$ cat config.mk
export PLATFORM = asap7
export DESIGN_NAME = return_addr_stack_flat
export DESIGN_NICKNAME = d
export VERILOG_FILES = /design/src/rtl/rat_pkg.sv /design/src/rtl/return_addr_stack_if.sv /design/src/rtl/ras_mem.sv /design/src/rtl/return_addr_stack.sv /design/src/flat_wrapper.sv
export SDC_FILE = /design/constraint.sdc
export NUM_CORES = 1
export LEC_CHECK = 0
export BUFFER_PORTS_ARGS = -buffer_cell BUFx2_ASAP7_75t_R
export CAP_MARGIN = 20
export CORE_MARGIN = 2.5
export CORE_UTILIZATION = 47
export CORNER = BC
export CTS_CLUSTER_SIZE = 25
export DETAILED_ROUTE_END_ITERATION = 6
export PLACE_DENSITY = 0.74
export SLEW_MARGIN = 30
export SYNTH_ARGS = -nofsm -noshare
export SYNTH_HDL_FRONTEND = slang
export SYNTH_SLANG_ARGS = --single-unit
$ cat constraint.sdc
# times in ps, capacitances in fF
create_clock -name CLK -period 561 [get_ports CLK]
set_clock_uncertainty 15 [all_clocks]
set_input_delay 56.1 -clock CLK [delete_from_list [all_inputs] [get_ports CLK]]
set_output_delay 56.1 -clock CLK [all_outputs]
set_load 2 [all_outputs]
$ cat src/rtl/rat_pkg.sv
// Shared types for the RAT MCU return-address stack: default address width,
// the address type and the error-tracking state encoding.
package rat_pkg;

    localparam int RAT_ADDR_W = 10;

    typedef logic [RAT_ADDR_W-1:0] rat_addr_t;

    typedef enum logic {
        RAS_OK,
        RAS_ERR
    } ras_state_t;

endpackage

$ cat src/rtl/return_addr_stack_if.sv
// Strobe/data bundle between the control unit, the PC and the return-address
// stack. The master drives the CALL/RET strobes and the PC value; the slave
// (the stack) returns the popped address and its status flags.
interface return_addr_stack_if #(
    parameter int ADDR_W = 10,
    parameter int DEPTH  = 16
);
    localparam int CNT_W = $clog2(DEPTH) + 1;

    logic              PUSH;
    logic              POP;
    logic [ADDR_W-1:0] PC_IN;
    logic              CLR_ERR;
    logic [ADDR_W-1:0] RET_ADDR;
    logic              RET_VALID;
    logic              EMPTY;
    logic              FULL;
    logic [CNT_W-1:0]  DEPTH_CNT;
    logic              OVERFLOW;
    logic              UNDERFLOW;

    modport master (
        output PUSH, POP, PC_IN, CLR_ERR,
        input  RET_ADDR, RET_VALID, EMPTY, FULL, DEPTH_CNT, OVERFLOW, UNDERFLOW
    );

    modport slave (
        input  PUSH, POP, PC_IN, CLR_ERR,
        output RET_ADDR, RET_VALID, EMPTY, FULL, DEPTH_CNT, OVERFLOW, UNDERFLOW
    );

endinterface

$ cat src/rtl/ras_mem.sv
// DEPTH x ADDR_W register file backing the return-address stack.
// One synchronous write port, one asynchronous read port. Contents are not
// reset; the stack's count decides which entries are meaningful.
module ras_mem #(
    parameter int ADDR_W = 10,
    parameter int DEPTH  = 16,
    localparam int PTR_W = $clog2(DEPTH)
) (
    input  logic              i_clk,
    input  logic              i_we,
    input  logic [PTR_W-1:0]  i_waddr,
    input  logic [ADDR_W-1:0] i_wdata,
    input  logic [PTR_W-1:0]  i_raddr,
    output logic [ADDR_W-1:0] o_rdata
);

    logic [ADDR_W-1:0] r_mem [DEPTH];

    // Write the selected entry on the rising edge.
    always_ff @(posedge i_clk) begin
        if (i_we) begin
            r_mem[i_waddr] <= i_wdata;
        end
    end

    assign o_rdata = r_mem[i_raddr];

endmodule

$ cat src/rtl/return_addr_stack.sv
// Return-address stack for the RAT MCU fetch path. CALL pushes PC_IN+1,
// RET pops the top entry into a registered RET_ADDR with a one-cycle
// RET_VALID pulse. Sticky OVERFLOW/UNDERFLOW flags are tracked by a small
// OK/ERR state machine and cleared with CLR_ERR.
// Build option: define RAS_WRAP_EN to make a push while full overwrite the
// oldest entry (circular stack) instead of being dropped.
module return_addr_stack
    import rat_pkg::*;
#(
    parameter int ADDR_W = RAT_ADDR_W,
    parameter int DEPTH  = 16
) (
    input  logic                CLK,
    input  logic                RST,
    return_addr_stack_if.slave  bus
);

    localparam int PTR_W = $clog2(DEPTH);
    localparam int CNT_W = $clog2(DEPTH) + 1;

    logic [PTR_W-1:0]  r_ptr;
    logic [CNT_W-1:0]  r_cnt;
    logic [ADDR_W-1:0] r_ret_addr;
    logic              r_ret_valid;
    logic              r_ovf;
    logic              r_udf;
    ras_state_t        r_state;

    logic [PTR_W-1:0]  w_ptr_nxt;
    logic [PTR_W-1:0]  w_rd_ptr;
    logic [PTR_W-1:0]  w_waddr;
    logic [CNT_W-1:0]  w_cnt_nxt;
    logic [ADDR_W-1:0] w_ret_addr_nxt;
    logic [ADDR_W-1:0] w_push_val;
    logic [ADDR_W-1:0] w_top;
    logic              w_ret_valid_nxt;
    logic              w_we;
    logic              w_empty;
    logic              w_full;
    logic              w_ovf_evt;
    logic              w_udf_evt;
    logic              w_ovf_nxt;
    logic              w_udf_nxt;
    ras_state_t        w_state_nxt;

    assign w_empty    = (r_cnt == '0);
    assign w_full     = (r_cnt == CNT_W'(DEPTH));
    // Natural truncation gives the required wrap of the last address to 0.
    assign w_push_val = bus.PC_IN + ADDR_W'(1);
    assign w_rd_ptr   = r_ptr - PTR_W'(1);

    ras_mem #(
        .ADDR_W (ADDR_W),
        .DEPTH  (DEPTH)
    ) u_mem (
        .i_clk   (CLK),
        .i_we    (w_we),
        .i_waddr (w_waddr),
        .i_wdata (w_push_val),
        .i_raddr (w_rd_ptr),
        .o_rdata (w_top)
    );

    // Decode PUSH/POP against the current fill level into pointer, count,
    // storage-write and return-address updates plus error events.
    always_comb begin
        w_ptr_nxt       = r_ptr;
        w_cnt_nxt       = r_cnt;
        w_ret_addr_nxt  = r_ret_addr;
        w_ret_valid_nxt = 1'b0;
        w_we            = 1'b0;
        w_waddr         = r_ptr;
        w_ovf_evt       = 1'b0;
        w_udf_evt       = 1'b0;

        if (bus.PUSH && bus.POP && !w_empty) begin
            // Replace top: return the old top, overwrite it in place.
            w_we            = 1'b1;
            w_waddr         = w_rd_ptr;
            w_ret_addr_nxt  = w_top;
            w_ret_valid_nxt = 1'b1;
        end else if (bus.PUSH) begin
            // Also covers PUSH+POP on an empty stack, which acts as a push.
            if (!w_full) begin
                w_we      = 1'b1;
                w_ptr_nxt = r_ptr + PTR_W'(1);
                w_cnt_nxt = r_cnt + CNT_W'(1);
            end else begin
                w_ovf_evt = 1'b1;
`ifdef RAS_WRAP_EN
                // When full the write slot holds the oldest entry.
                w_we      = 1'b1;
                w_ptr_nxt = r_ptr + PTR_W'(1);
`endif
            end
        end else if (bus.POP) begin
            w_ret_valid_nxt = 1'b1;
            if (!w_empty) begin
                w_ptr_nxt      = w_rd_ptr;
                w_cnt_nxt      = r_cnt - CNT_W'(1);
                w_ret_addr_nxt = w_top;
            end else begin
                w_ret_addr_nxt = '0;
                w_udf_evt      = 1'b1;
            end
        end
    end

    // Error tracking: a new event always wins over CLR_ERR.
    always_comb begin
        w_state_nxt = r_state;
        w_ovf_nxt   = r_ovf;
        w_udf_nxt   = r_udf;
        case (r_state)
            RAS_OK: begin
                if (w_ovf_evt || w_udf_evt) begin
                    w_state_nxt = RAS_ERR;
                    w_ovf_nxt   = w_ovf_evt;
                    w_udf_nxt   = w_udf_evt;
                end
            end
            RAS_ERR: begin
                if (w_ovf_evt || w_udf_evt) begin
                    w_ovf_nxt = r_ovf | w_ovf_evt;
                    w_udf_nxt = r_udf | w_udf_evt;
                end else if (bus.CLR_ERR) begin
                    w_state_nxt = RAS_OK;
                    w_ovf_nxt   = 1'b0;
                    w_udf_nxt   = 1'b0;
                end
            end
        endcase
    end

    // Register stack control, return path and error state; reset dominates.
    always_ff @(posedge CLK) begin
        if (RST) begin
            r_ptr       <= '0;
            r_cnt       <= '0;
            r_ret_addr  <= '0;
            r_ret_valid <= 1'b0;
            r_state     <= RAS_OK;
            r_ovf       <= 1'b0;
            r_udf       <= 1'b0;
        end else begin
            r_ptr       <= w_ptr_nxt;
            r_cnt       <= w_cnt_nxt;
            r_ret_addr  <= w_ret_addr_nxt;
            r_ret_valid <= w_ret_valid_nxt;
            r_state     <= w_state_nxt;
            r_ovf       <= w_ovf_nxt;
            r_udf       <= w_udf_nxt;
        end
    end

    assign bus.RET_ADDR  = r_ret_addr;
    assign bus.RET_VALID = r_ret_valid;
    assign bus.EMPTY     = w_empty;
    assign bus.FULL      = w_full;
    assign bus.DEPTH_CNT = r_cnt;
    assign bus.OVERFLOW  = r_ovf;
    assign bus.UNDERFLOW = r_udf;

endmodule

$ cat src/flat_wrapper.sv
// flat-port wrapper written by rule: the top's interface ports become plain ports
module return_addr_stack_flat import rat_pkg::*;
#(
    parameter int ADDR_W = RAT_ADDR_W,
    parameter int DEPTH  = 16
)
  (CLK, RST, bus_PUSH, bus_POP, bus_PC_IN, bus_CLR_ERR, bus_RET_ADDR, bus_RET_VALID, bus_EMPTY, bus_FULL, bus_DEPTH_CNT, bus_OVERFLOW, bus_UNDERFLOW);
  return_addr_stack_if #(.ADDR_W(ADDR_W), .DEPTH(DEPTH)) bus_i ();
  input  logic CLK;
  input  logic RST;
  input wire logic [$bits(bus_i.PUSH)-1:0] bus_PUSH;
  input wire logic [$bits(bus_i.POP)-1:0] bus_POP;
  input wire logic [$bits(bus_i.PC_IN)-1:0] bus_PC_IN;
  input wire logic [$bits(bus_i.CLR_ERR)-1:0] bus_CLR_ERR;
  output wire logic [$bits(bus_i.RET_ADDR)-1:0] bus_RET_ADDR;
  output wire logic [$bits(bus_i.RET_VALID)-1:0] bus_RET_VALID;
  output wire logic [$bits(bus_i.EMPTY)-1:0] bus_EMPTY;
  output wire logic [$bits(bus_i.FULL)-1:0] bus_FULL;
  output wire logic [$bits(bus_i.DEPTH_CNT)-1:0] bus_DEPTH_CNT;
  output wire logic [$bits(bus_i.OVERFLOW)-1:0] bus_OVERFLOW;
  output wire logic [$bits(bus_i.UNDERFLOW)-1:0] bus_UNDERFLOW;
  assign bus_i.PUSH = bus_PUSH;
  assign bus_i.POP = bus_POP;
  assign bus_i.PC_IN = bus_PC_IN;
  assign bus_i.CLR_ERR = bus_CLR_ERR;
  assign bus_RET_ADDR = bus_i.RET_ADDR;
  assign bus_RET_VALID = bus_i.RET_VALID;
  assign bus_EMPTY = bus_i.EMPTY;
  assign bus_FULL = bus_i.FULL;
  assign bus_DEPTH_CNT = bus_i.DEPTH_CNT;
  assign bus_OVERFLOW = bus_i.OVERFLOW;
  assign bus_UNDERFLOW = bus_i.UNDERFLOW;
  return_addr_stack #(.ADDR_W(ADDR_W), .DEPTH(DEPTH)) u_core (.CLK(CLK), .RST(RST), .bus(bus_i));
endmodule
## Word-level counts from Yosys, hierarchy flattened

Memories as Yosys holds them, arrays and structs flattened.
Cells that the tools add are included.

| operators by class | value |
|---|---|
| bitwise gates (word level) | 4 |
| mux-type cells | 39 |
| reductions and logical operators | 10 |
| $add $sub $neg | 5 |
| equality and inequality tests | 6 |

Operators with widths:

| kind | number |
|---|---|
| 2-to-1 mux 10 bit | 4 |
| 2-to-1 mux 1 bit | 23 |
| 2-to-1 mux 4 bit | 5 |
| 2-to-1 mux 5 bit | 4 |
| adder 10 x 1 -> 10 bit, second input constant | 1 |
| case mux 1 bit (2 select lines) | 3 |
| adder 5 x 1 -> 5 bit, second input constant | 1 |
| equality test 5 bit, second input constant | 1 |
| logical NOT 5 bit | 1 |
| subtractor 5 x 1 -> 5 bit, second input constant | 1 |
| adder 4 x 1 -> 4 bit, second input constant | 1 |
| inequality test 2 x 1 -> 1 bit, second input constant | 2 |
| inequality test 2 bit, second input constant | 2 |
| AND reduction 2 bit | 2 |
| AND reduction 4 bit | 1 |
| nonzero test 2 bit | 2 |
| subtractor 4 x 1 -> 4 bit, second input constant | 1 |
| inequality test 3 bit, second input constant | 1 |
| logical AND 1 bit | 2 |
| inverter 1 bit | 2 |
| OR 1 bit | 2 |
| logical NOT 1 bit | 1 |
| logical OR 1 bit | 1 |

| word-level totals | value |
|---|---|
| RAM bits | 160 |
| memories | 1 |
| input port bits | 15 |
| register bits | 23 |
| word-level logic and storage cells | 72 |
| output and inout port bits | 20 |

Memory list:

| name | depth | bits a word | read ports | clocked after memory_dff | wr ports | line | text |
|---|---|---|---|---|---|---|---|
| u_core.u_mem.r_mem | 16 | 10 | 1 | 0 | 1 | ras_mem.sv:17 | `logic [ADDR_W-1:0] r_mem [DEPTH];` |

## Longest topological paths before layout

Gate-level depths: netlist of run 1.

| logic depth | value |
|---|---|
| depth after elaboration | 8 |
| gate-level depth with buffers | 9 |
| gate-level depth less buffers | 7 |

## By module

A second synthesis of run 1 with hierarchy kept.

| second synthesis, totals | value |
|---|---|
| cell total of the unflattened synthesis | 1021 |
| area total of the unflattened synthesis | 131.366 sq um |

By module, submodules not included:

| module | area each (sq um) | seq. area each (sq um) | cells an instance | instances |
|---|---|---|---|---|
| ras_mem | 109.889 | 46.656 | 853 | 1 |
| return_addr_stack | 21.476 | 6.707 | 168 | 1 |

## Worst setup path after synthesis of run 1

No wires, ideal clock.

| timing path | value |
|---|---|
| kind | input port to flip-flop |
| start | in bus_PUSH |
| end | reg u_core.r_cnt[4], in the netlist u_core.bus.DEPTH_CNT[4] |
| setup time | 15.0 ps |
| required time | 531.0 ps |
| buffers on the path | 2 |
| setup slack | 292.0 ps |
| arrival | 239.0 ps |
| cell stages on the path | 9 |
| path through | BUFx2 INVx1 BUFx2 FAx1 OR5x1 INVx1 AO21x1 XNOR2x2 AND2x2 |

| on the way | value |
|---|---|
| longest elaborated chain between the ends | 4 |

RTL lines:

| item | line | text |
|---|---|---|
| start, declared | flat_wrapper.sv:11 | `input wire logic [$bits(bus_i.PUSH)-1:0] bus_PUSH;` |
| logical AND 1 bit (2 in series) | return_addr_stack.sv:76 | `if (bus.PUSH && bus.POP && !w_empty) begin` |
| inverter 1 bit (no line) | - |  |
| AND reduction 4 bit (no line) | - |  |
| end signal, assigned | return_addr_stack.sv:147 | `r_cnt <= w_cnt_nxt;` |
| end, declared | return_addr_stack.sv:22 | `logic [CNT_W-1:0] r_cnt;` |

Several ways; a longest one is shown, not always the timed one.
A chain may end at the register's enable or synchronous reset.

## Final worst setup path of run 1

| timing path | value |
|---|---|
| start | reg u_core.r_ptr[0] |
| end | mem u_core.u_mem.r_mem[1][1] |

| on the way | value |
|---|---|
| longest elaborated chain between the ends | 2 |

RTL lines:

| item | line | text |
|---|---|---|
| start, declared | return_addr_stack.sv:21 | `logic [PTR_W-1:0] r_ptr;` |
| start signal, assigned | return_addr_stack.sv:146 | `r_ptr <= w_ptr_nxt;` |
| subtractor 4 x 1 -> 4 bit | return_addr_stack.sv:50 | `assign w_rd_ptr = r_ptr - PTR_W'(1);` |
| 2-to-1 mux 4 bit * | return_addr_stack.sv:76 |  |
| end, declared | ras_mem.sv:17 |  |

Every way passes the cells marked *; elsewhere a longest branch is shown, timed or not.

==> metrics.csv, run 1 <==
stage,metric,value,unit
worst_setup_path,crit_type,reg2reg,
layout,antennaDiodeCount,0,
timing,relSlewSlack,48.0,%
timing,fmax,2630,MHz
layout,postLayoutCoreUtil,50.3,%
grt,grt.total_usage,6.94,%
grt,grt_overflow,0,
worst_setup_path,crit_start,u_core.r_ptr[0],
die,row_count,60,
synth,synth_cells,964,
clock_network,cts_tree,built,
worst_setup_path,r2r_end,u_core.u_mem.r_mem[1][1],
timing,setup_viol,0,
power,ir_worst_vdd,8.25,mV
synth,syn_nets,980,
timing,period_needed,380,ps
worst_setup_path,endpoint,u_core.u_mem.r_mem[1][1],
layout,nets,959,
synth,ys_seq_area_share,41.3,%
outcome,status,"finished, final reports clean",
drt,vias,8572,
timing,worst_pin_slew,166,ps
timing,finalCritPeriodShare,67.7,%
synth,yosysMostFrequentCell,NAND2x1,
layout,fin_cells,1076,
clock_network,numCtsBuffers,17,
synth,netlist.area_leader.share,41.3,%
power,power.leakage,85.7,nW
drt,wl_per_cell,2.51,um
die,die_w,21.6,um
drt,postRouteAntennaNets,0,
clock_network,cts_resized,0,
grt,grt_max_degree,50,
placement,io_buffer_count,34,
placement,place.gp.congestion,0.568,
worst_setup_path,start_kind,register,
clock_network,cts.clk_slew.worst_paths,14,ps
timing,final-hold-violation-count,0,
clock_network,root_buffer,BUFx4,
timing,rsz0062_at_grt,false,
die,core-area,268,um2
placement,dp_hpwl,1.75,mm
synth,yosys-top-cells-count,"NAND2x1, DFFHQNx1, OA21x2",
worst_setup_path,r2r_setup_slack,181,ps
timing,setup_tns,0,ps
grt,grt_pass1_wl,4.13,mm
synth,synth.avg_cell_area,0.134,um2
min_path,worstHoldPathType,in2reg,
synth,ys_ff_latch,183,
placement,dp_slack,185,ps
layout,num-fill-cells,1330,
worst_setup_path,rr_worst_depth,6,
drt,drt_first_pass_iters,4,
drt,drc,0,
drt,drt_iter0_markers,178,
clock_network,htree_num_levels,4,
drt,wirelength,2.70,mm
die,dieArea,466,um2
flow_run,maxCapViolCount,0,
synth,synth-async-reset-ratio,0,%
worst_setup_path,cp_max_fo,22,
die,die_y,21.6,um
clock_network,clockBufferDepth,2,
grt,grt_pass1_vias,7340,
drt,routed_via_density,7.97,
die,ios,35,
worst_setup_path,reg2reg_from,u_core.r_ptr[0],
timing,drv_slew,0,
layout,drive_gt1_share,40.8,%
worst_setup_path,cp.arrival,420,ps
placement,dp_cells,1043,
synth,ys_types,35,
clock_network,post_cts_hold_buffer_count,1,
timing,hold-worst-slack,3.26,ps
synth,yosys_warnings,1,
synth,netlist_area,129,um2
die,start_util,48.3,%
synth,synth.area.top_cells,"DFFHQNx1, OA21x2, NAND2x1, OA22x2, BUFx2",
power,finalPower,2.76,mW
synth,yosysTopAreaCell,DFFHQNx1,
clock_network,insertion_delay,65,ps
clock_network,cts_setup_buffers,0,
power,power.density,20500,nW/um2
clock_network,clock_sinks,183,
worst_setup_path,crit_required,601,ps
synth,synthFlopType,DFFHQNx1,
worst_setup_path,crit_path_end_kind,register,
layout,area_growth,4.15,%
layout,design_area,135,um2
timing,finalWorstSetupSlack,181,ps
placement,dpl_cell_area,129,um2
-- final cells by class --
type	instances	area, um2	share of cell area, %
Multi-Input combinational cell	655	67.2	49.9
Sequential cell	183	53.4	39.6
Clock buffer	22	4.26	3.16
Tap cell	120	3.50	2.60
Timing Repair Buffer	39	2.90	2.15
Inverter	47	2.06	1.53
Clock inverter	10	1.43	1.06
-- cells in the final DEF, fill, tap and decap left out, types with 12 or more instances in the layout --
cell / count
OR2x2: 14
BUFx10: 16
AND2x2: 40
NAND2x1: 191
OR3x1: 27
INVx1: 47
OA211x2: 29
XNOR2x2: 13
AO21x1: 41
DFFHQNx1: 183
BUFx2: 36
AO32x1: 12
OA22x2: 29
AND3x1: 16
OA21x2: 177
-- sequential cells by signal (all words and copies together), names as in the netlist --
register,cells
u_core.u_mem.r_mem,160
u_core.bus.RET_ADDR,10
u_core.bus.DEPTH_CNT,5
u_core.r_ptr,4
u_core.bus.OVERFLOW,1
u_core.bus.RET_VALID,1
u_core.bus.UNDERFLOW,1
u_core.r_state,1
-- logic make-up (layout without fill, tap and decap cells) --
group / count (synthesis) / count (layout) / share of synthesized area [%]
xor+xnor: 20 / 20 / 2.49
fa+ha+maj: 1 / 1 / 0.158
compound gates: 321 / 321 / 27.5
simple gates: 313 / 313 / 21.8
flops: 183 / 183 / 41.3
buf+inv: 126 / 118 / 6.79
-- worst min-delay path by stage --
| stage | start | end | slack (ps) | cells past startpoint |
|---|---|---|---|---|
| finish | RST | u_core.bus.RET_ADDR[8] | 3 | 3 |
| global route | RST | u_core.bus.RET_ADDR[8] | 2 | 3 |
| CTS | RST | u_core.bus.RET_ADDR[8] | 2 | 3 |
| detailed placement | u_core.bus.RET_ADDR[7] | u_core.bus.RET_ADDR[7] | 21 | 1 |
| global placement | u_core.bus.RET_ADDR[7] | u_core.bus.RET_ADDR[7] | 21 | 1 |
| floorplan | u_core.bus.RET_ADDR[7] | u_core.bus.RET_ADDR[7] | 19 | 1 |
-- metal layers --
| layer | track usage (%) | wire length, um | up-vias |
|---|---|---|---|
| M2 | 17.9 | 1130 | 4760 |
| M4 | 2.07 | 304 | 58 |
| M5 | 1.31 | 46 | 0 |
| M7 | 0 | 0 | - |
| M1 | - | - | 3243 |
| M6 | 0 | 0 | 0 |
| M3 | 12.6 | 1220 | 511 |
-- report_power, final --
part	internal, mW	switching (mW)	total, mW
clock network	0.224	0.202	0.426
logic	0.688	0.545	1.23
registers	0.914	0.183	1.10
-- worst max-delay path: stages, from the launching register on --
cell and delay, ps:
DFFHQNx1 89, INVx1 78, OR5x1 45, OA31x2 25, OR3x1 67, NAND2x1 22
OA21x2 18
(Power assumes the default switching activity.)
==> inputs of run 2 (changes only) <==
==> constraint.sdc (replaced) <==
# times in ps, capacitances in fF
create_clock -name CLK -period 380 [get_ports CLK]
set_clock_uncertainty 15 [all_clocks]
set_input_delay 38 -clock CLK [delete_from_list [all_inputs] [get_ports CLK]]
set_output_delay 38 -clock CLK [all_outputs]
set_load 2 [all_outputs]
==> run 2 against run 1 <==
  * Hold slack improved by 2.8 ps
  * Final cell count up 1.5%
  * Flip-flop and latch count did not move
  * Final area rose by 1.9%
  * Sequential share of layout area down 0.74 points
  * Setup slack worse by 110 ps
  * Critical endpoint is now u_core.u_mem.r_mem[8][1]
  * Largest power group unchanged
==> metrics.csv, run 2 (same netlist as run 1, synthesis figures left out) <==
stage,metric,value,unit
timing,rsz0062_at_grt,false,
clock_network,clockBufferDepth,2,
worst_setup_path,cp.arrival,348,ps
timing,setup_viol,0,
timing,drv_slew,0,
die,die_y,21.6,um
clock_network,htree_num_levels,4,
timing,setup_tns,0,ps
drt,wl_per_cell,2.49,um
timing,finalCritPeriodShare,80.9,%
layout,largest_reg_flops,160,
worst_setup_path,crit_chain,AND5x2 > NOR3x2 > XNOR2x1 > OR3x1 > NAND2x1 > OA21x2,
worst_setup_path,start_kind,register,
grt,grt_pass1_vias,7526,
worst_setup_path,max_stage_delay,71,ps
die,start_util,48.3,%
worst_setup_path,cp_slowest_cell,OR3x1,
drt,drt_first_pass_iters,4,
placement,place.gp.congestion,0.567,
drt,drc,0,
timing,relSlewSlack,56.2,%
die,dieArea,466,um2
layout,area_growth,6.12,%
grt,grt.total_usage,6.98,%
timing,final-hold-violation-count,0,
drt,routed_via_density,7.98,
clock_network,clock_sinks,183,
clock_network,numCtsBuffers,17,
clock_network,cts_tree,built,
die,die_w,21.6,um
grt,grt_pass1_wl,4.13,mm
drt,postRouteAntennaNets,0,
placement,dp_hpwl,1.79,mm
layout,postLayoutCoreUtil,51.3,%
worst_setup_path,cp_max_fo,20,
layout,drive_gt1_share,41.8,%
power,power.density,30200,nW/um2
clock_network,cts_resized,0,
layout,mostFrequentLayoutCells,"NAND2x1, DFFHQNx1, OA21x2",
clock_network,root_buffer,BUFx4,
flow_run,maxCapViolCount,0,
clock_network,insertion_delay,66,ps
layout,regMostFlops,u_core.u_mem.r_mem,
die,row_count,60,
die,ios,35,
die,core-area,268,um2
clock_network,cts_setup_buffers,0,
timing,period_needed,307,ps
timing,fmax,3250,MHz
worst_setup_path,crit_type,reg2reg,
layout,final_common_cell,NAND2x1,
drt,vias,8712,
worst_setup_path,crit_path_end_kind,register,
drt,drt_iter0_markers,164,
grt,grt_overflow,0,
clock_network,cts.clk_slew.worst_paths,14,ps
clock_network,post_cts_hold_buffer_count,7,
timing,worst_pin_slew,140,ps
grt,grt_max_degree,31,
min_path,worstHoldPathType,in2reg,
layout,nets,975,
outcome,status,"finished, final reports clean",
worst_setup_path,crit_required,421,ps
layout,antennaDiodeCount,0,
placement,io_buffer_count,34,
drt,wirelength,2.72,mm
layout,num-fill-cells,1257,
power,power.leakage,87.9,nW
power,ir_worst_vdd,12.6,mV
-- run 2: changes by cell type in the layout (fill, tap and decap cells not counted), sizes merged --
cell and delta:
BUF +15, CKINVDC +3, INV -2
-- run 2: power breakdown --
| group | internal [mW] | total, mW | switching [mW] |
|---|---|---|---|
| combinational | 1.02 | 1.85 | 0.831 |
| sequential | 1.35 | 1.60 | 0.251 |
| clock | 0.361 | 0.688 | 0.326 |
| total | 2.73 | 4.14 | 1.41 |
-- run 2: path summary, 6_finish.rpt --
| check | slack [ps] | depth (start not counted) | end | startpoint |
|---|---|---|---|---|
| worst max-delay path | 73 | 6 | u_core.u_mem.r_mem[8][1] | u_core.bus.DEPTH_CNT[2] |
| worst min-delay path | 6 | 4 | u_core.bus.DEPTH_CNT[2] | bus_PUSH |
| worst max register to register | 73 | 6 | u_core.u_mem.r_mem[8][1] | u_core.bus.DEPTH_CNT[2] |
| worst min register to register | 22 | 1 | u_core.bus.RET_ADDR[7] | u_core.bus.RET_ADDR[7] |
-- run 2: area by class of cell --
class	count	area [um2]	area share (%)
clock inverters	11	2.39	1.74
flip-flops and latches	183	53.4	38.9
repair buffers	55	4.27	3.11
inverters	47	2.06	1.50
well taps	120	3.50	2.55
clock buffers	21	4.48	3.26
multi-input cells	655	67.2	49.0
-- run 2: layer usage --
layer / routed length (um) / track usage, % / vias to the layer above
M1: - / - / 3274
M2: 1120 / 17.7 / 4840
M3: 1240 / 12.9 / 539
M4: 300 / 2.00 / 57
M5: 54 / 1.47 / 2
M6: 0 / 0 / 0
M7: 0 / 0 / -
-- run 2: worst max-delay path, delay by kind of cell (launching register included) --
kind                      cells  cell delay [ps]
DFF                           1               57
xor gates and xnor gates      1               29
AOI/OAI and AO/OA             1               18
and+or+nand+nor               4              165
-- run 2: through the flow --
stage,total power [mW],setup slack [ps],cell area [um2],cells,hold WS [ps]
5_1_grt,4.26,64.9,137,1092,4.86
3_3_place_gp,3.45,77.1,130,1053,21.1
6_report,4.14,72.8,137,1092,6.06
3_5_place_dp,3.46,75.7,130,1053,21.6
2_1_floorplan,3.29,129,129,964,19.4
4_1_cts,4.14,77.0,137,1092,4.24
==> inputs of run 3 (changes only) <==
==> constraint.sdc (replaced) <==
# times in ps, capacitances in fF
create_clock -name CLK -period 295 [get_ports CLK]
set_clock_uncertainty 15 [all_clocks]
set_input_delay 29.5 -clock CLK [delete_from_list [all_inputs] [get_ports CLK]]
set_output_delay 29.5 -clock CLK [all_outputs]
set_load 2 [all_outputs]
==> run 3 against run 2 <==
  * Global-route usage grew 0.18 points
  * Largest cell class unchanged
  * Maximum frequency rose by 10%
  * Die area unchanged
  * Sequential share of layout area shrank 0.099 points
  * First-iteration DRC count is 0.61% higher
  * Via count shrank 0.37%
  * Final area rose by 0.25%
  * Hold slack got worse by 4.5 ps
  * Critical path depth grew 2
  * Combinational power increased by 31%
  * Sequential power grew 28%
==> metrics.csv, run 3 (same netlist as run 1, synthesis figures left out) <==
stage,metric,value,unit
timing,relSlewSlack,70.2,%
layout,drive_gt1_share,42.6,%
min_path,worstHoldPathType,in2reg,
clock_network,clockBufferDepth,2,
timing,setup_tns,0,ps
drt,m4WireLength,307,um
grt,use_m2,18.0,%
timing,final-hold-violation-count,0,
worst_setup_path,cp_slowest_cell,DFFHQNx1,
clock_network,htree_num_levels,4,
clock_network,numCtsBuffers,17,
flow_run,maxCapViolCount,0,
min_path,min_to,u_core.bus.UNDERFLOW,
die,core-area,268,um2
grt,grt_pass1_wl,4.23,mm
die,ios,35,
grt,grt_busiest_layer,M2,
drt,postRouteAntennaNets,0,
grt,grtUsagem4,1.91,%
worst_setup_path,crit_start,u_core.r_ptr[0],
drt,wl_per_cell,2.50,um
worst_setup_path,cp_max_fo,32,
worst_setup_path,crit_chain,BUFx3 > AND3x1 > XNOR2x2 > AND2x2 > OAI21x1 > OA21x2 > AOI21x1 > BUFx2,
power,power.leakage,89.1,nW
worst_setup_path,start_kind,register,
clock_network,clock_sinks,183,
min_path,hold_depth,4,
die,start_util,48.3,%
grt,grt_pass1_vias,7673,
timing,worst_pin_slew,95.2,ps
clock_network,cts.clk_slew.worst_paths,14,ps
clock_network,cts_resized,0,
layout,mostFrequentLayoutCells,"NAND2x1, DFFHQNx1, OA21x2",
grt,grt_max_degree,33,
worst_setup_path,max_stage_delay,52,ps
worst_setup_path,rr_worst_depth,8,
die,dieArea,466,um2
drt,vias,8680,
die,die_w,21.6,um
grt,grt_overflow,0,
drt,drt_first_pass_iters,6,
timing,period_needed,279,ps
timing,hold-worst-slack,1.53,ps
min_path,hold_start,bus_POP,
worst_setup_path,reg2reg_from,u_core.r_ptr[0],
drt,wirelength,2.76,mm
die,die_y,21.6,um
power,power.density,38400,nW/um2
placement,io_buffer_count,34,
drt,routed_via_density,7.85,
worst_setup_path,path_buf_inv,2,
layout,regMostFlops,u_core.u_mem.r_mem,
timing,rsz0062_at_grt,false,
worst_setup_path,path_delay_family,simple AND/OR/NAND/NOR gates,
worst_setup_path,r2r_end,u_core.bus.RET_ADDR[8],
placement,dp_hpwl,1.82,mm
clock_network,root_buffer,BUFx4,
timing,drv_slew,0,
worst_setup_path,crit_type,reg2reg,
timing,finalCritPeriodShare,94.6,%
layout,final_common_cell,NAND2x1,
worst_setup_path,r2r_setup_slack,16,ps
grt,grt.total_usage,7.16,%
drt,drt_iter0_markers,165,
layout,antennaDiodeCount,0,
outcome,status,"finished, final reports clean",
worst_setup_path,crit_required,337,ps
worst_setup_path,crit_path_end_kind,register,
layout,nets,989,
layout,area_growth,6.39,%
worst_setup_path,cp.arrival,322,ps
layout,num-fill-cells,1304,
layout,largest_reg_flops,160,
die,row_count,60,
drt,wl_m3,1.27,mm
timing,fmax,3580,MHz
timing,setup_viol,0,
clock_network,cts_tree,built,
grt,gr-usage-m3,13.4,%
clock_network,insertion_delay,65,ps
drt,drc,0,
placement,place.gp.congestion,0.571,
power,ir_worst_vdd,15.8,mV
drt,wirelength_m2,1.13,mm
==> run 3: metrics by stage <==
stage / util (%) / cell area [um2] / total power, mW / std cells / setup WS, ps
3_3_place_gp: 49.0 / 131 / 4.48 / 1065 / 25.8
6_report: 51.4 / 138 / 5.28 / 1106 / 15.8
5_1_grt: 51.4 / 138 / 5.44 / 1106 / 7.70
3_5_place_dp: 49.0 / 131 / 4.49 / 1065 / 25.9
4_1_cts: 51.4 / 138 / 5.28 / 1106 / 17.4
2_1_floorplan: - / 129 / 4.23 / 964 / 46.8
==> run 3: where the power goes <==
| part | leakage [nW] | switching (mW) | internal [mW] |
|---|---|---|---|
| combinational | 58.4 | 1.08 | 1.34 |
| clock | 4.74 | 0.383 | 0.419 |
| sequential | 25.9 | 0.315 | 1.74 |
| total | 89.1 | 1.78 | 3.50 |
==> run 3: layout make-up <==
| type | instances | area, um2 | area share, % |
|---|---|---|---|
| clock buffer | 22 | 4.23 | 3.07 |
| clock inverter | 10 | 1.62 | 1.18 |
| inverter | 47 | 2.06 | 1.49 |
| multi-input combinational | 655 | 67.2 | 48.8 |
| sequential | 183 | 53.4 | 38.8 |
| tap | 120 | 3.50 | 2.54 |
| timing repair buffer | 69 | 5.64 | 4.10 |
==> run 3: repair_timing <==
| item | CTS | global route |
|---|---|---|
| hold buffers | 9 | 0 |
| setup buffers | 0 | 0 |
| endpoints found under the hold margin | 16 | 0 |
==> run 3: worst register-to-register path, stage delays in order, from the launching register on <==
cell,delay [ps]
DFFHQNx1,52
BUFx3,43
AND3x1,55
XNOR2x2,37
AND2x2,24
OAI21x1,12
OA21x2,14
AOI21x1,8
BUFx2,14
==> run 3: how the worst max path moves through the flow <==
stage,to,slack [ps],cells past startpoint
after floorplan,u_core.u_mem.r_mem[0][1],47,8
final,u_core.bus.RET_ADDR[8],16,8
after CTS,u_core.bus.RET_ADDR[8],17,8
after detailed placement,u_core.bus.RET_ADDR[4],26,6
after global routing,u_core.bus.RET_ADDR[8],8,8
after global placement,u_core.bus.RET_ADDR[4],26,6
==> run 3: metal layers <==
| layer | up-vias | share of wire, % |
|---|---|---|
| M7 | - | 0 |
| M6 | 0 | 0 |
| M5 | 0 | 1.9 |
| M4 | 52 | 11 |
| M3 | 512 | 46 |
| M2 | 4814 | 41 |
| M1 | 3302 | - |
